<file path="src/rtl/mem_1r1w_masked_banked.sv">
// Banked, lane-masked 1R1W memory that zero-fills itself after reset and then serves one read and one write per cycle.
// Build option: define MEM_RDW_BYPASS_EN for write-first forwarding on same-address read/write collisions (read-first otherwise).
module mem_1r1w_masked_banked #(
  parameter int DEPTH      = 48,
  parameter int WIDTH      = 64,
  parameter int MASK_GRAN  = 8,
  parameter int BANK_DEPTH = 32,
  localparam int ADDR_W    = $clog2(DEPTH),
  localparam int MASK_W    = WIDTH / MASK_GRAN
) (
  input  logic              clock,
  input  logic              reset,
  output logic              init_done,
  input  logic [ADDR_W-1:0] R0_addr,
  input  logic              R0_en,
  output logic [WIDTH-1:0]  R0_data,
  input  logic [ADDR_W-1:0] W0_addr,
  input  logic              W0_en,
  input  logic [WIDTH-1:0]  W0_data,
  input  logic [MASK_W-1:0] W0_mask
);

  localparam int NBANKS = (DEPTH + BANK_DEPTH - 1) / BANK_DEPTH;
  localparam int ROW_W  = (BANK_DEPTH > 1) ? $clog2(BANK_DEPTH) : 1;
  localparam int BANK_W = (NBANKS > 1) ? $clog2(NBANKS) : 1;
  localparam logic [31:0]       DEPTH_U   = 32'(DEPTH);
  localparam logic [ADDR_W-1:0] LAST_ADDR = ADDR_W'(DEPTH - 1);

  typedef enum logic {INIT, READY} state_t;

  state_t            r_state;
  state_t            w_stateNext;
  logic [ADDR_W-1:0] r_sweepCnt;

  always_ff @(posedge clock) begin
    if (reset) r_state <= INIT;
    else       r_state <= w_stateNext;
  end

  always_comb begin
    w_stateNext = r_state;
    if (r_state == INIT && r_sweepCnt == LAST_ADDR) w_stateNext = READY;
  end

  always_ff @(posedge clock) begin
    if (reset)                r_sweepCnt <= '0;
    else if (r_state == INIT) r_sweepCnt <= r_sweepCnt + 1'b1;
  end

  assign init_done = (r_state == READY);

  // The sweep owns the write port during INIT; user traffic only reaches the banks in READY.
  logic              w_wrEn;
  logic [ADDR_W-1:0] w_wrAddr;
  logic [WIDTH-1:0]  w_wrData;
  logic [MASK_W-1:0] w_wrMask;
  logic              w_wrInRange;
  logic              w_rdInRange;
  logic              w_rdEn;

  assign w_wrInRange = 32'(W0_addr) < DEPTH_U;
  assign w_rdInRange = 32'(R0_addr) < DEPTH_U;
  assign w_rdEn      = !reset && (r_state == READY) && R0_en;

  always_comb begin
    w_wrEn   = 1'b0;
    w_wrAddr = W0_addr;
    w_wrData = W0_data;
    w_wrMask = W0_mask;
    if (!reset) begin
      if (r_state == INIT) begin
        w_wrEn   = 1'b1;
        w_wrAddr = r_sweepCnt;
        w_wrData = '0;
        w_wrMask = '1;
      end else begin
        w_wrEn = W0_en && w_wrInRange;
      end
    end
  end

  logic [31:0]       w_wrAddrExt;
  logic [31:0]       w_rdAddrExt;
  logic [BANK_W-1:0] w_wrBank;
  logic [BANK_W-1:0] w_rdBank;
  logic [ROW_W-1:0]  w_wrRow;
  logic [ROW_W-1:0]  w_rdRow;

  assign w_wrAddrExt = 32'(w_wrAddr);
  assign w_rdAddrExt = 32'(R0_addr);
  assign w_wrBank    = BANK_W'(w_wrAddrExt >> ROW_W);
  assign w_rdBank    = BANK_W'(w_rdAddrExt >> ROW_W);
  assign w_wrRow     = w_wrAddrExt[ROW_W-1:0];
  assign w_rdRow     = w_rdAddrExt[ROW_W-1:0];

  logic [WIDTH-1:0] w_bankQ [NBANKS];

  // Each bank is enabled only when the decoded bank index selects it.
  for (genvar b = 0; b < NBANKS; b++) begin : g_bank
    logic [WIDTH-1:0] r_mem [BANK_DEPTH];
    logic [WIDTH-1:0] r_q;

    always_ff @(posedge clock) begin
      if (w_wrEn && w_wrBank == BANK_W'(b)) begin
        for (int l = 0; l < MASK_W; l++) begin
          if (w_wrMask[l]) r_mem[w_wrRow][l*MASK_GRAN +: MASK_GRAN] <= w_wrData[l*MASK_GRAN +: MASK_GRAN];
        end
      end
      if (w_rdEn && w_rdInRange && w_rdBank == BANK_W'(b)) r_q <= r_mem[w_rdRow];
    end

    assign w_bankQ[b] = r_q;
  end

  // r_rdZero covers reset, the sweep and out-of-range reads; all read-side state freezes when no read is issued.
  logic              r_rdZero;
  logic [BANK_W-1:0] r_rdBank;
  logic [WIDTH-1:0]  w_rdWord;

  always_ff @(posedge clock) begin
    if (reset) begin
      r_rdZero <= 1'b1;
      r_rdBank <= '0;
    end else if (w_rdEn) begin
      r_rdZero <= !w_rdInRange;
      if (w_rdInRange) r_rdBank <= w_rdBank;
    end
  end

`ifdef MEM_RDW_BYPASS_EN
  logic             w_collide;
  logic             r_fwd;
  logic [WIDTH-1:0] r_fwdData;
  logic [MASK_W-1:0] r_fwdMask;
  logic [WIDTH-1:0] w_fwdBits;

  assign w_collide = w_rdEn && w_rdInRange && w_wrEn && (R0_addr == W0_addr);

  always_ff @(posedge clock) begin
    if (reset) begin
      r_fwd     <= 1'b0;
      r_fwdData <= '0;
      r_fwdMask <= '0;
    end else if (w_rdEn) begin
      r_fwd     <= w_collide;
      r_fwdData <= W0_data;
      r_fwdMask <= W0_mask;
    end
  end

  always_comb begin
    w_fwdBits = '0;
    for (int l = 0; l < MASK_W; l++) begin
      w_fwdBits[l*MASK_GRAN +: MASK_GRAN] = {MASK_GRAN{r_fwd && r_fwdMask[l]}};
    end
  end

  assign w_rdWord = (w_bankQ[r_rdBank] & ~w_fwdBits) | (r_fwdData & w_fwdBits);
`else
  assign w_rdWord = w_bankQ[r_rdBank];
`endif

  assign R0_data = r_rdZero ? '0 : w_rdWord;

endmodule
</file>
<file path="config.mk">
export PLATFORM = ihp-sg13g2
export DESIGN_NAME = mem_1r1w_masked_banked
export DESIGN_NICKNAME = d
export VERILOG_FILES = /design/src/rtl/mem_1r1w_masked_banked.sv
export SDC_FILE = /design/constraint.sdc
export NUM_CORES = 2
export LEC_CHECK = 0
export BUFFER_PORTS_ARGS = -buffer_cell sg13g2_buf_2
export CAP_MARGIN = 10
export CELL_PAD_IN_SITES_DETAIL_PLACEMENT = 0
export CELL_PAD_IN_SITES_GLOBAL_PLACEMENT = 1
export CORE_MARGIN = 22
export CORE_UTILIZATION = 54
export CTS_BUF_LIST = sg13g2_buf_8
export CTS_CLUSTER_DIAMETER = 80
export DETAILED_ROUTE_END_ITERATION = 8
export PLACE_DENSITY_LB_ADDON = 0.12
export SYNTH_ARGS = -nofsm -noshare
export SYNTH_HDL_FRONTEND = slang
export SYNTH_SLANG_ARGS = --single-unit
export TNS_END_PERCENT = 1
</file>
<file path="constraint.sdc">
create_clock -name clock -period 1.65 [get_ports clock]
set_input_delay 0 -clock clock [delete_from_list [all_inputs] [get_ports clock]]
set_output_delay 0 -clock clock [all_outputs]
set_load 0.01 [all_outputs]
</file>
<file path="ihp-sg13g2_excerpts/config.mk">
# From ihp-sg13g2/config.mk (excerpt)
# The design's config.mk overrides what is set with ?=.
export DONT_USE_CELLS += \
sg13g2_lgcp_1 \
sg13g2_sighold \
sg13g2_slgcp_1 \
sg13g2_dfrbp_2
export IO_PLACER_V ?= Metal2
export IO_PLACER_H ?= Metal3
export MIN_ROUTING_LAYER    ?= Metal2
export MAX_ROUTING_LAYER    ?= Metal5
</file>
<file path="ihp-sg13g2_excerpts/tech.lef">
# From ihp-sg13g2/lef/sg13g2_tech.lef (excerpt)
LAYER Metal1
  TYPE ROUTING ;
  DIRECTION HORIZONTAL ;
  PITCH 0.42 ;
  WIDTH 0.16 ;
END Metal1
LAYER Metal2
  TYPE ROUTING ;
  DIRECTION VERTICAL ;
  PITCH 0.48 ;
  WIDTH 0.20 ;
END Metal2
LAYER Metal3
  TYPE ROUTING ;
  DIRECTION HORIZONTAL ;
  PITCH 0.42 ;
  WIDTH 0.20 ;
END Metal3
LAYER Metal4
  TYPE ROUTING ;
  DIRECTION VERTICAL ;
  PITCH 0.48 ;
  WIDTH 0.20 ;
END Metal4
LAYER Metal5
  TYPE ROUTING ;
  DIRECTION HORIZONTAL ;
  PITCH 0.42 ;
  WIDTH 0.20 ;
END Metal5
# From ihp-sg13g2/lef/sg13g2_stdcell.lef (excerpt)
SITE CoreSite
  CLASS CORE ;
  SIZE 0.48 BY 3.78 ;
END CoreSite
</file>
<file path="ihp-sg13g2_excerpts/setRC.tcl">
# From ihp-sg13g2/setRC.tcl (excerpt)
# Resistance in kohm and capacitance in pF, per um of wire. Final timing uses extracted values instead.
set_layer_rc -layer Metal2 -resistance 2.53519E-03 -capacitance 1.69121E-04
set_layer_rc -layer Metal3 -resistance 1.54329E-03 -capacitance 1.82832E-04
set_layer_rc -layer Metal4 -resistance 6.31424E-04 -capacitance 1.66454E-04
set_layer_rc -layer Metal5 -resistance 6.84051E-04 -capacitance 8.57431E-05
set_wire_rc -signal -resistance 2.07259E-03 -capacitance 1.73072E-04
set_wire_rc -clock -resistance 2.48603E-03 -capacitance 1.44812E-04
</file>
<file path="ihp-sg13g2_excerpts/cells.lib">
/* Excerpt of the cell library that the flow read, with its values unchanged. It holds, for a
   selection of cell families, the type with the most total area after synthesis. Some cells of the
   worst setup path after synthesis are included. Delay tables are given for some arcs of that path,
   cut to the rows and columns near its slews and loads. Where several tables fit an arc's edges,
   the slowest sets its delay; tables that set no delay on this path are left out. Everything else
   is left out. */
/* ihp-sg13g2/lib/sg13g2_stdcell_typ_1p20V_25C.lib */
library (sg13g2_stdcell_typ_1p20V_25C) {
  delay_model : table_lookup;
  capacitive_load_unit (1,pf);
  leakage_power_unit : "1pW";
  time_unit : "1ns";
  voltage_unit : "1V";
  nom_temperature : 25;
  nom_voltage : 1.2;
  operating_conditions (sg13g2_stdcell_typ_1p20V_25C) {
    process : 1;
    temperature : 25;
    voltage : 1.2;
  }
  lu_table_template (TIMING_DELAY_7x7ds1) {
    variable_1 : input_net_transition;
    variable_2 : total_output_net_capacitance;
  }
  cell (sg13g2_buf_4) {
    area : 14.5152;
    cell_leakage_power : 337.354;
    pin (X) {
      direction : "output";
      function : "A";
      max_capacitance : 1.2;
    }
    pin (A) {
      direction : "input";
      capacitance : 0.00370215;
    }
  }
  cell (sg13g2_buf_8) {
    area : 23.5872;
    pin (X) {
      direction : "output";
      function : "A";
      max_capacitance : 2.4;
      timing () {
        related_pin : "A";
        timing_sense : positive_unate;
        timing_type : combinational;
        cell_fall (TIMING_DELAY_7x7ds1) {
          index_1 ("0.0186, 0.0966");
          index_2 ("0.001, 0.1872, 0.312");
          values ( \
            "0.0630408, 0.128584, 0.164302", \
            "0.100198, 0.166951, 0.202729" \
          );
        }
      }
    }
    pin (A) {
      direction : "input";
      capacitance : 0.00856578;
    }
  }
  cell (sg13g2_dfrbpq_1) {
    area : 48.9888;
    cell_leakage_power : 510.516;
    pin (Q) {
      direction : "output";
      function : "IQ";
      max_capacitance : 0.3;
      timing () {
        related_pin : "CLK";
        timing_sense : non_unate;
        timing_type : rising_edge;
        cell_fall (TIMING_DELAY_7x7ds1) {
          index_1 ("0.0186, 0.0966");
          index_2 ("0.001, 0.0234");
          values ( \
            "0.154285, 0.209118", \
            "0.191894, 0.246853" \
          );
        }
      }
    }
    pin (CLK) {
      direction : "input";
      capacitance : 0.00276968;
    }
    pin (D) {
      direction : "input";
      capacitance : 0.00141962;
    }
    pin (RESET_B) {
      direction : "input";
      capacitance : 0.00508666;
    }
    ff (IQ,IQN) {
      clear : "RESET_B'";
      clocked_on : "CLK";
      next_state : "D";
    }
  }
  cell (sg13g2_mux2_1) {
    area : 18.144;
    cell_leakage_power : 246.339;
    pin (X) {
      direction : "output";
      function : "(!S*A0)+(S*A1)";
      max_capacitance : 0.3;
      timing () {
        related_pin : "S";
        timing_sense : positive_unate;
        timing_type : combinational;
        when : "(!A0 * A1)";
        cell_fall (TIMING_DELAY_7x7ds1) {
          index_1 ("0.0186, 0.0966");
          index_2 ("0.001, 0.0234");
          values ( \
            "0.108231, 0.174103", \
            "0.13872, 0.20482" \
          );
        }
      }
    }
    pin (A0) {
      direction : "input";
      capacitance : 0.00278055;
    }
    pin (A1) {
      direction : "input";
      capacitance : 0.00288461;
    }
    pin (S) {
      direction : "input";
      capacitance : 0.00505031;
    }
  }
  cell (sg13g2_nand2_1) {
    area : 7.2576;
    cell_leakage_power : 81.2456;
    pin (Y) {
      direction : "output";
      function : "!(A*B)";
      max_capacitance : 0.3;
    }
    pin (A) {
      direction : "input";
      capacitance : 0.00288593;
    }
    pin (B) {
      direction : "input";
      capacitance : 0.00297812;
    }
  }
  cell (sg13g2_nand2_2) {
    area : 10.8864;
    pin (Y) {
      direction : "output";
      function : "!(A*B)";
      max_capacitance : 0.6;
      timing () {
        related_pin : "B";
        timing_sense : negative_unate;
        timing_type : combinational;
        cell_fall (TIMING_DELAY_7x7ds1) {
          index_1 ("0.0186, 0.0966");
          index_2 ("0.001, 0.0468");
          values ( \
            "0.0335398, 0.133185", \
            "0.0573555, 0.170153" \
          );
        }
      }
    }
    pin (A) {
      direction : "input";
      capacitance : 0.00559162;
    }
    pin (B) {
      direction : "input";
      capacitance : 0.00571313;
    }
  }
  cell (sg13g2_nor2_2) {
    area : 10.8864;
    pin (Y) {
      direction : "output";
      function : "!(A+B)";
      max_capacitance : 0.3;
      timing () {
        related_pin : "A";
        timing_sense : negative_unate;
        timing_type : combinational;
        cell_rise (TIMING_DELAY_7x7ds1) {
          index_1 ("0.0186, 0.0966, 0.174");
          index_2 ("0.001, 0.0234, 0.039");
          values ( \
            "0.0393946, 0.106203, 0.15156", \
            "0.0627281, 0.136898, 0.183051", \
            "0.0745904, 0.16073, 0.209575" \
          );
        }
      }
    }
    pin (A) {
      direction : "input";
      capacitance : 0.00580332;
    }
    pin (B) {
      direction : "input";
      capacitance : 0.00560432;
    }
  }
  cell (sg13g2_o21ai_1) {
    area : 9.072;
    cell_leakage_power : 126.64;
    pin (Y) {
      direction : "output";
      function : "!((A1+A2)*B1)";
      max_capacitance : 0.3;
    }
    pin (A1) {
      direction : "input";
      capacitance : 0.00337155;
    }
    pin (A2) {
      direction : "input";
      capacitance : 0.0033406;
    }
    pin (B1) {
      direction : "input";
      capacitance : 0.00320963;
    }
  }
  cell (sg13g2_or2_1) {
    area : 9.072;
    pin (X) {
      direction : "output";
      function : "(A+B)";
      max_capacitance : 0.3;
      timing () {
        related_pin : "A";
        timing_sense : positive_unate;
        timing_type : combinational;
        cell_fall (TIMING_DELAY_7x7ds1) {
          index_1 ("0.0186, 0.0966");
          index_2 ("0.001, 0.0234");
          values ( \
            "0.0927283, 0.157376", \
            "0.122088, 0.187558" \
          );
        }
      }
    }
    pin (A) {
      direction : "input";
      capacitance : 0.00246875;
    }
    pin (B) {
      direction : "input";
      capacitance : 0.00229712;
    }
  }
  cell (sg13g2_or2_2) {
    area : 10.8864;
    pin (X) {
      direction : "output";
      function : "(A+B)";
      max_capacitance : 0.6;
      timing () {
        related_pin : "A";
        timing_sense : positive_unate;
        timing_type : combinational;
        cell_fall (TIMING_DELAY_7x7ds1) {
          index_1 ("0.0186, 0.0966");
          index_2 ("0.001, 0.0468");
          values ( \
            "0.120569, 0.199018", \
            "0.151225, 0.230196" \
          );
        }
      }
    }
    pin (A) {
      direction : "input";
      capacitance : 0.00245609;
    }
    pin (B) {
      direction : "input";
      capacitance : 0.00228363;
    }
  }
}
</file>
Word level (Yosys, flattened, before mapping):

Memories as Yosys holds them, arrays and structs flattened. A register that Yosys moved wholly into a read port is not among the register bits.
Cells that the tools add are included.

* add/subtract/negate cells: 1
* magnitude comparators: 3
* eq/ne operators: 1
* multiplexer cells: 52
* bitwise gates (word level): 4
* reductions and logical operators: 12

Operators by type and width (count)
* $mux W64: 6
* $mux W1: 42
* $mux W8: 2
* $lt A6 B6 Y1 const B: 2
* $mux W6: 2
* $logic_and A1 B1 Y1: 9
* $add A6 B1 Y6 const B: 1
* $eq A6 B6 Y1 const B: 1
* $not A1 Y1: 3
* $ge A2 B2 Y1 const B: 1
* $logic_not A1 Y1: 2
* $not A1 Y2: 1
* $reduce_and A2 Y1: 1

* flip-flop bits (word level): 9
* bits in writable memories: 4096
* input port bits: 88
* output and inout bits: 65
* word-level logic and storage cells: 79
* memories: 2

Memory list
* g_bank[0].r_mem: words 32, bits a word 64, rd ports 1, clocked after memory_dff 1, wr ports 1, line 100 `logic [WIDTH-1:0] r_mem [BANK_DEPTH];`
* g_bank[1].r_mem: words 32, bits a word 64, rd ports 1, clocked after memory_dff 1, wr ports 1, line 100

Logic depth before layout (Yosys ltp):

* word-level depth: 7
* depth in mapped cells: 13
* gate-level depth less buffers: 6

Worst setup path before layout:

No wires, ideal clock.

* path type: reg-to-reg
* start: reg r_state, in the netlist init_done
* end: mem g_bank[1].r_mem[3][16]
* library setup time: 0.118 ns
* arrival time: 1.399 ns
* required time: 1.532 ns
* setup slack: 0.134 ns
* stages on the path, launching flop included: 14
* path buffers: 7
* period minus slack after synthesis: 1.516 ns
* cell sequence: dfrbpq_1 -> buf_8 -> or2_2 -> buf_8 -> mux2_1 -> buf_8 -> or2_1 -> buf_4 -> nor2_2 -> buf_8 -> buf_16 -> nand2_2 -> buf_8 -> mux2_1

* longest elaborated chain between the ends: 5

Ends and longest elaborated chain
* start: declaration: line 31 `state_t r_state;`
* start signal: assignment: line 37 `else r_state <= w_stateNext;`
* $mux W8, or another cell as far along: line 71 `if (r_state == INIT) begin`
* $mux W8, or another cell as far along: line 70 `if (!reset) begin`
* $mux W1 / $logic_and A1 B1 Y1 (equally long branches): line 106, 104
* $mux W1: line 104 `if (w_wrEn && w_wrBank == BANK_W'(b)) begin`
* $mux W1 (not written as such): line 106 `if (w_wrMask[l]) r_mem[w_wrRow][l*MASK_GRAN +: MASK_GRAN] <= w_wrData[l*MASK_GRAN +: MASK_GRAN];`
* end: declaration: line 100

Parallel ways exist; a longest one is shown, timed or not.

Worst setup path in the final report:

* start: reg r_state, in the netlist init_done
* end: mem g_bank[0].r_mem[17][10]

* longest elaborated chain between the ends: 6

Ends and longest elaborated chain (line)
* $mux W6: 71
* $mux W6: 70
* $not A1 Y1: 104
* $logic_and A1 B1 Y1: 104
* $mux W1: 104
* $mux W1 (not written as such): 106
* end: declaration: 100

Parallel ways exist; a longest one is shown, timed or not.

Cells and area after synthesis, for the excerpt's cell types:

Instances and area
* dfrbpq_1: count 3273, area of all instances 160340.3 um^2
* mux2_1: count 3283, area of all instances 59566.8 um^2
* buf_4: count 561, area of all instances 8143.0 um^2
* buf_8: count 209, area of all instances 4929.7 um^2
* nand2_1: count 436, area of all instances 3164.3 um^2
* o21ai_1: count 189, area of all instances 1714.6 um^2
* nand2_2: count 113, area of all instances 1230.2 um^2
* or2_1: count 35, area of all instances 317.5 um^2
* nor2_2: count 19, area of all instances 206.8 um^2
* or2_2: count 1, area of all instances 10.9 um^2
* types not in the excerpt (25): count 2278, area of all instances 43584.0 um^2
* total: count 10397, area of all instances 283208.1 um^2

Worst setup path after synthesis, arc by arc:

No wires, ideal clock.

* path type: reg-to-reg
* clock arrival at the launching flip-flop: 0.0000 ns

Arc by arc
* dfrbpq_1: arc CLK to Q, edges rise to fall, input transition 0.0000 ns, load capacitance 0.0184 pF, cell delay 0.1879 ns, output arrival 0.1879 ns
* buf_8: arc A to X, edges fall to fall, input transition 0.0644 ns, load capacitance 0.0167 pF, cell delay 0.0905 ns, output arrival 0.2784 ns
* or2_2: arc A to X, edges fall to fall, input transition 0.0235 ns, load capacitance 0.0084 pF, cell delay 0.1352 ns, output arrival 0.4136 ns
* buf_8: arc A to X, edges fall to fall, input transition 0.0411 ns, load capacitance 0.0298 pF, cell delay 0.0840 ns, output arrival 0.4976 ns
* mux2_1: arc S to X, edges fall to fall, input transition 0.0274 ns, load capacitance 0.0084 pF, cell delay 0.1335 ns, output arrival 0.6311 ns
* buf_8: arc A to X, edges fall to fall, input transition 0.0507 ns, load capacitance 0.0342 pF, cell delay 0.0901 ns, output arrival 0.7212 ns
* or2_1: arc A to X, edges fall to fall, input transition 0.0293 ns, load capacitance 0.0036 pF, cell delay 0.1041 ns, output arrival 0.8253 ns
* buf_4: arc A to X, edges fall to fall, input transition 0.0302 ns, load capacitance 0.0172 pF, cell delay 0.0793 ns, output arrival 0.9046 ns
* nor2_2: arc A to Y, edges fall to rise, input transition 0.0285 ns, load capacitance 0.0087 pF, cell delay 0.0657 ns, output arrival 0.9703 ns
* buf_8: arc A to X, edges rise to rise, input transition 0.0575 ns, load capacitance 0.0359 pF, cell delay 0.0885 ns, output arrival 1.0588 ns
* buf_16: arc A to X, edges rise to rise, input transition 0.0329 ns, load capacitance 0.0595 pF, cell delay 0.0745 ns, output arrival 1.1332 ns
* nand2_2: arc B to Y, edges rise to fall, input transition 0.0293 ns, load capacitance 0.0084 pF, cell delay 0.0532 ns, output arrival 1.1865 ns
* buf_8: arc A to X, edges fall to fall, input transition 0.0459 ns, load capacitance 0.0400 pF, cell delay 0.0899 ns, output arrival 1.2764 ns
* mux2_1: arc S to X, edges fall to rise, input transition 0.0313 ns, load capacitance 0.0014 pF, cell delay 0.1222 ns, output arrival 1.3986 ns

* arrival time: 1.3986 ns
* required time: 1.5322 ns
* setup slack: 0.1336 ns

==> results.md <==
* Worst reg2reg path endpoint: g_bank[0].r_mem[17][10]$_DFFE_PP_
* Router iterations before antenna repair at 5
* Die span in y at 768 um
* CP bufs+invs at 5
* H-tree levels at 6
* Fmax at 590 MHz
* Residual DRC at 0
* Largest cells by area after synthesis: dfrbpq_1, mux2_1, mux4_1
* Crit share post-route at 103%
* CTS tree: done
* Switching power at 28.5 mW
* Hold Path Stages at 7
* Register-to-register setup slack at -0.04 ns
* ANT nets after route at 0
* # Max-Cap Violations at 0
* Commonest cells in the synthesized netlist: mux2_1, dfrbpq_1, mux4_1
* Reg power frac at 67.1%
* Largest delay share family, worst path: buffers and inverters
* NumNets Final at 15200
* Vias in the first global route at 101000
* Starting Density at 54.2%
* # clock sinks at 3273
* Post-DP HPWL at 497 mm
* Final setup margin at -0.0446 ns
* Yosys top cell area share at 56.6%
* Register bit total from synthesis at 3273
* Die width at 768 um
* Final hold vios at 0
* Antenna violations before repair at 18
* DR iter-0 viols at 4733
* Status: finished with violations
* Critical-path maximum fanout at 8
* Cell with the most instances after synthesis: mux2_1
* TritonCTS buffer count at 484
* Grt ovf at 0
* Crit Path Class: flop to flop
* Critical R2R Launch: init_done$_SDFFE_PP0P_
* CP startpoint: init_done$_SDFFE_PP0P_
* Crit-path cells: buf_4, nor2_2, buf_1, a21oi_2, buf_8, nor2_2, buf_2, nand2_1, buf_8, mux2_1
* Relative slew margins at 80.4%
* Place WS at -0.680 ns
* Power share of the clock group at 25.0%
* Total global-route track usage at 13.5%
* Comb pwr share at 7.9%
* Post-Syn Area at 283000 um2
* Reg clk slew, reported paths at 0.04 ns
* Synth cell types at 35
* Layout cell share with drive strength beyond 1 at 16.1%
* CP peak stage delay at 0.24 ns
* CTS Root Cell: buf_8
* Slowest-stage cell, CP: nor2_2
* Final RePlAce weighted congestion at 0.477
* Final core utilization at 64.5%
* Die Area at 590000 um2
* HP Start: W0_mask[1]
* Final hold slack at 0.111 ns
* Seq/Total Area, Yosys at 56.6%
* Max-fanout violation count at 6
* DR vias/cell at 6.13
* Fin area at 337000 um2
* Ports at 153
* RSZ-0062 raised after global routing: yes
* Critical Path Source Type: flop
* Leakage at 14200 nW
* Cells after synthesis at 10400
* Global-route wire length before repair at 902 mm
* CP Data Arrival Time at 2.18 ns
* Mapped Avg Cell Area at 27.2 um2
* Total core area at 523000 um2
* CTS Buffer Depth at 4
* Area growth, synth to finish at 19.1%
* Area leader, netlist: dfrbpq_1
* Post-placement cell area at 321000 um2
* Detailed-route via count at 93000
* Hold endpoint: g_bank[0].r_mem[5][11]$_DFFE_PP_
* Buffers on Ports at 152
* Worst Tran Pin Value at 0.492 ns
* Rows at 191
* Post-route minimum period at 1.69 ns
* Crit end category: flop
* Worst min-delay path class: input port to flop
* Main flop type after synthesis: dfrbpq_1
* Count of final setup violators at 89
* Slew Limit Fails at 0
* CP required at 2.14 ns
* Worst IR drop on VDD at 8510 uV
* N_taps at 0
* Worst skew pair latency at 0.63 ns
* Yosys warns at 1
* R2R depth at 10
* Mean routed wirelength per cell at 42.1 um
* Pwr dens at 518 nW/um2
* P_int at 146 mW
* Post-Route WL at 640 mm
* Largest net degree at the start of global routing at 17
* Failing checks: fanout limit, setup timing
* Clock Skew at 0.0354 ns
* Switching part of the total power at 16.3%
placed cells by master, fill, tap and decap left out, types with 10 or more instances in the layout:
| master | synthesis | routed |
|---|---|---|
| a22oi_1 | 89 | 89 |
| buf_1 | 212 | 612 |
| nor2_1 | 156 | 129 |
| mux2_1 | 3283 | 3282 |
| nand3_1 | 21 | 21 |
| a21o_1 | 29 | 28 |
| mux4_1 | 781 | 781 |
| inv_1 | 49 | 56 |
| or2_1 | 35 | 35 |
| nand2_2 | 113 | 189 |
| buf_16 | 10 | 63 |
| nor4_1 | 33 | 30 |
| nand2b_1 | 151 | 143 |
| nor2b_1 | 29 | 27 |
| dfrbpq_1 | 3273 | 3271 |
| buf_4 | 561 | 311 |
| a21oi_2 | 0 | 62 |
| buf_8 | 209 | 1256 |
| tiehi | 1 | 3273 |
| nor3_1 | 40 | 36 |
| buf_2 | 319 | 484 |
| nor2_2 | 19 | 46 |
| a21oi_1 | 138 | 76 |
| o21ai_1 | 189 | 189 |
| nand2_1 | 436 | 360 |
| a221oi_1 | 59 | 59 |
| nand2b_2 | 2 | 10 |
| dlygate4sd3_1 | 0 | 87 |
| and2_1 | 143 | 138 |
registers in the layout, indices dropped and copies added (netlist names):
signal and cells:
r_sweepCnt 6, g_bank.r_mem 3136, r_rdZero 1, init_done 1
g_bank.r_q 128, r_rdBank 1
layout make-up:
type                            count  area (um2)
Inverter                           49         267
Clock buffer                      523       12300
Antenna cell                        2        10.9
Multi-Input combinational cell   5763      105000
Fill cell                       23000      185000
Clock inverter                     15         111
Timing Repair Buffer             2290       34900
Sequential cell                  3273      160000
Tie cell                         3273       23800
worst reg2reg max path, stage delays in order, from the launching register on:
cell and delay (ns):
dfrbpq_1 0.18, buf_4 0.10, nor2_2 0.17, buf_1 0.13, a21oi_2 0.07, buf_8 0.11, nor2_2 0.24, buf_2 0.22
nand2_1 0.11, buf_8 0.12, mux2_1 0.15
how the worst max path moves through the flow:
stage                                        endpoint  slack, ns  cells past startpoint
floorplan            g_bank[1].r_mem[3][16]$_DFFE_PP_       0.13                     13
global placement          g_bank[0].r_q[48]$_DFFE_PP_      -0.33                     11
detailed placement         g_bank[0].r_q[1]$_DFFE_PP_      -0.68                     10
CTS                                       R0_data[20]      -0.13                      6
global route                              R0_data[18]      -0.19                      6
finish              g_bank[0].r_mem[17][10]$_DFFE_PP_      -0.04                     10
per-stage QoR:
stage	TNS, ns	total power [mW]	instances
2_1_floorplan	0	127	13700
3_3_place_gp	-88.88	131	14500
3_5_place_dp	-145.87	132	14600
4_1_cts	-9.04	174	15200
5_1_grt	-64.11	179	15200
6_report	-1.56	175	15200
routing by layer:
layer / track usage (%) / wire length (um) / vias to the layer above
Metal5: 0.0187 / 503 / -
Metal3: 22.9 / 296000 / 1522
Metal2: 31.4 / 327000 / 44300
Metal1: - / - / 47200
Metal4: 0.354 / 15800 / 35
power by group through the flow:
stage	clock network [mW]	registers [mW]	logic, mW
2_1_floorplan	0	118	9.42
3_3_place_gp	0	118	13.1
3_5_place_dp	0	118	13.3
6_report	43.7	117	13.8
4_1_cts	43.6	117	13.6
5_1_grt	46.4	118	14.7
logic make-up after synthesis:
logic type | Yosys count | share of synthesized area [%]
buffers and inverters | 1360 | 6.44
other | 1 | 0.00256
flip-flops | 3273 | 56.6
multiplexers | 4064 | 31.5
AO/OA/AOI/OAI | 504 | 1.82
AND/OR/NAND/NOR | 1190 | 3.56
XOR/XNOR | 5 | 0.0256
what timing repair did:
action	in CTS	in global routing
resized for setup	190	204
setup buffers	2	7
pin swaps	49	64
endpoints found under the setup margin	2029	2729
hold buffers	86	1
hold endpoints to repair	3130	3
(Power assumes the default switching activity.)
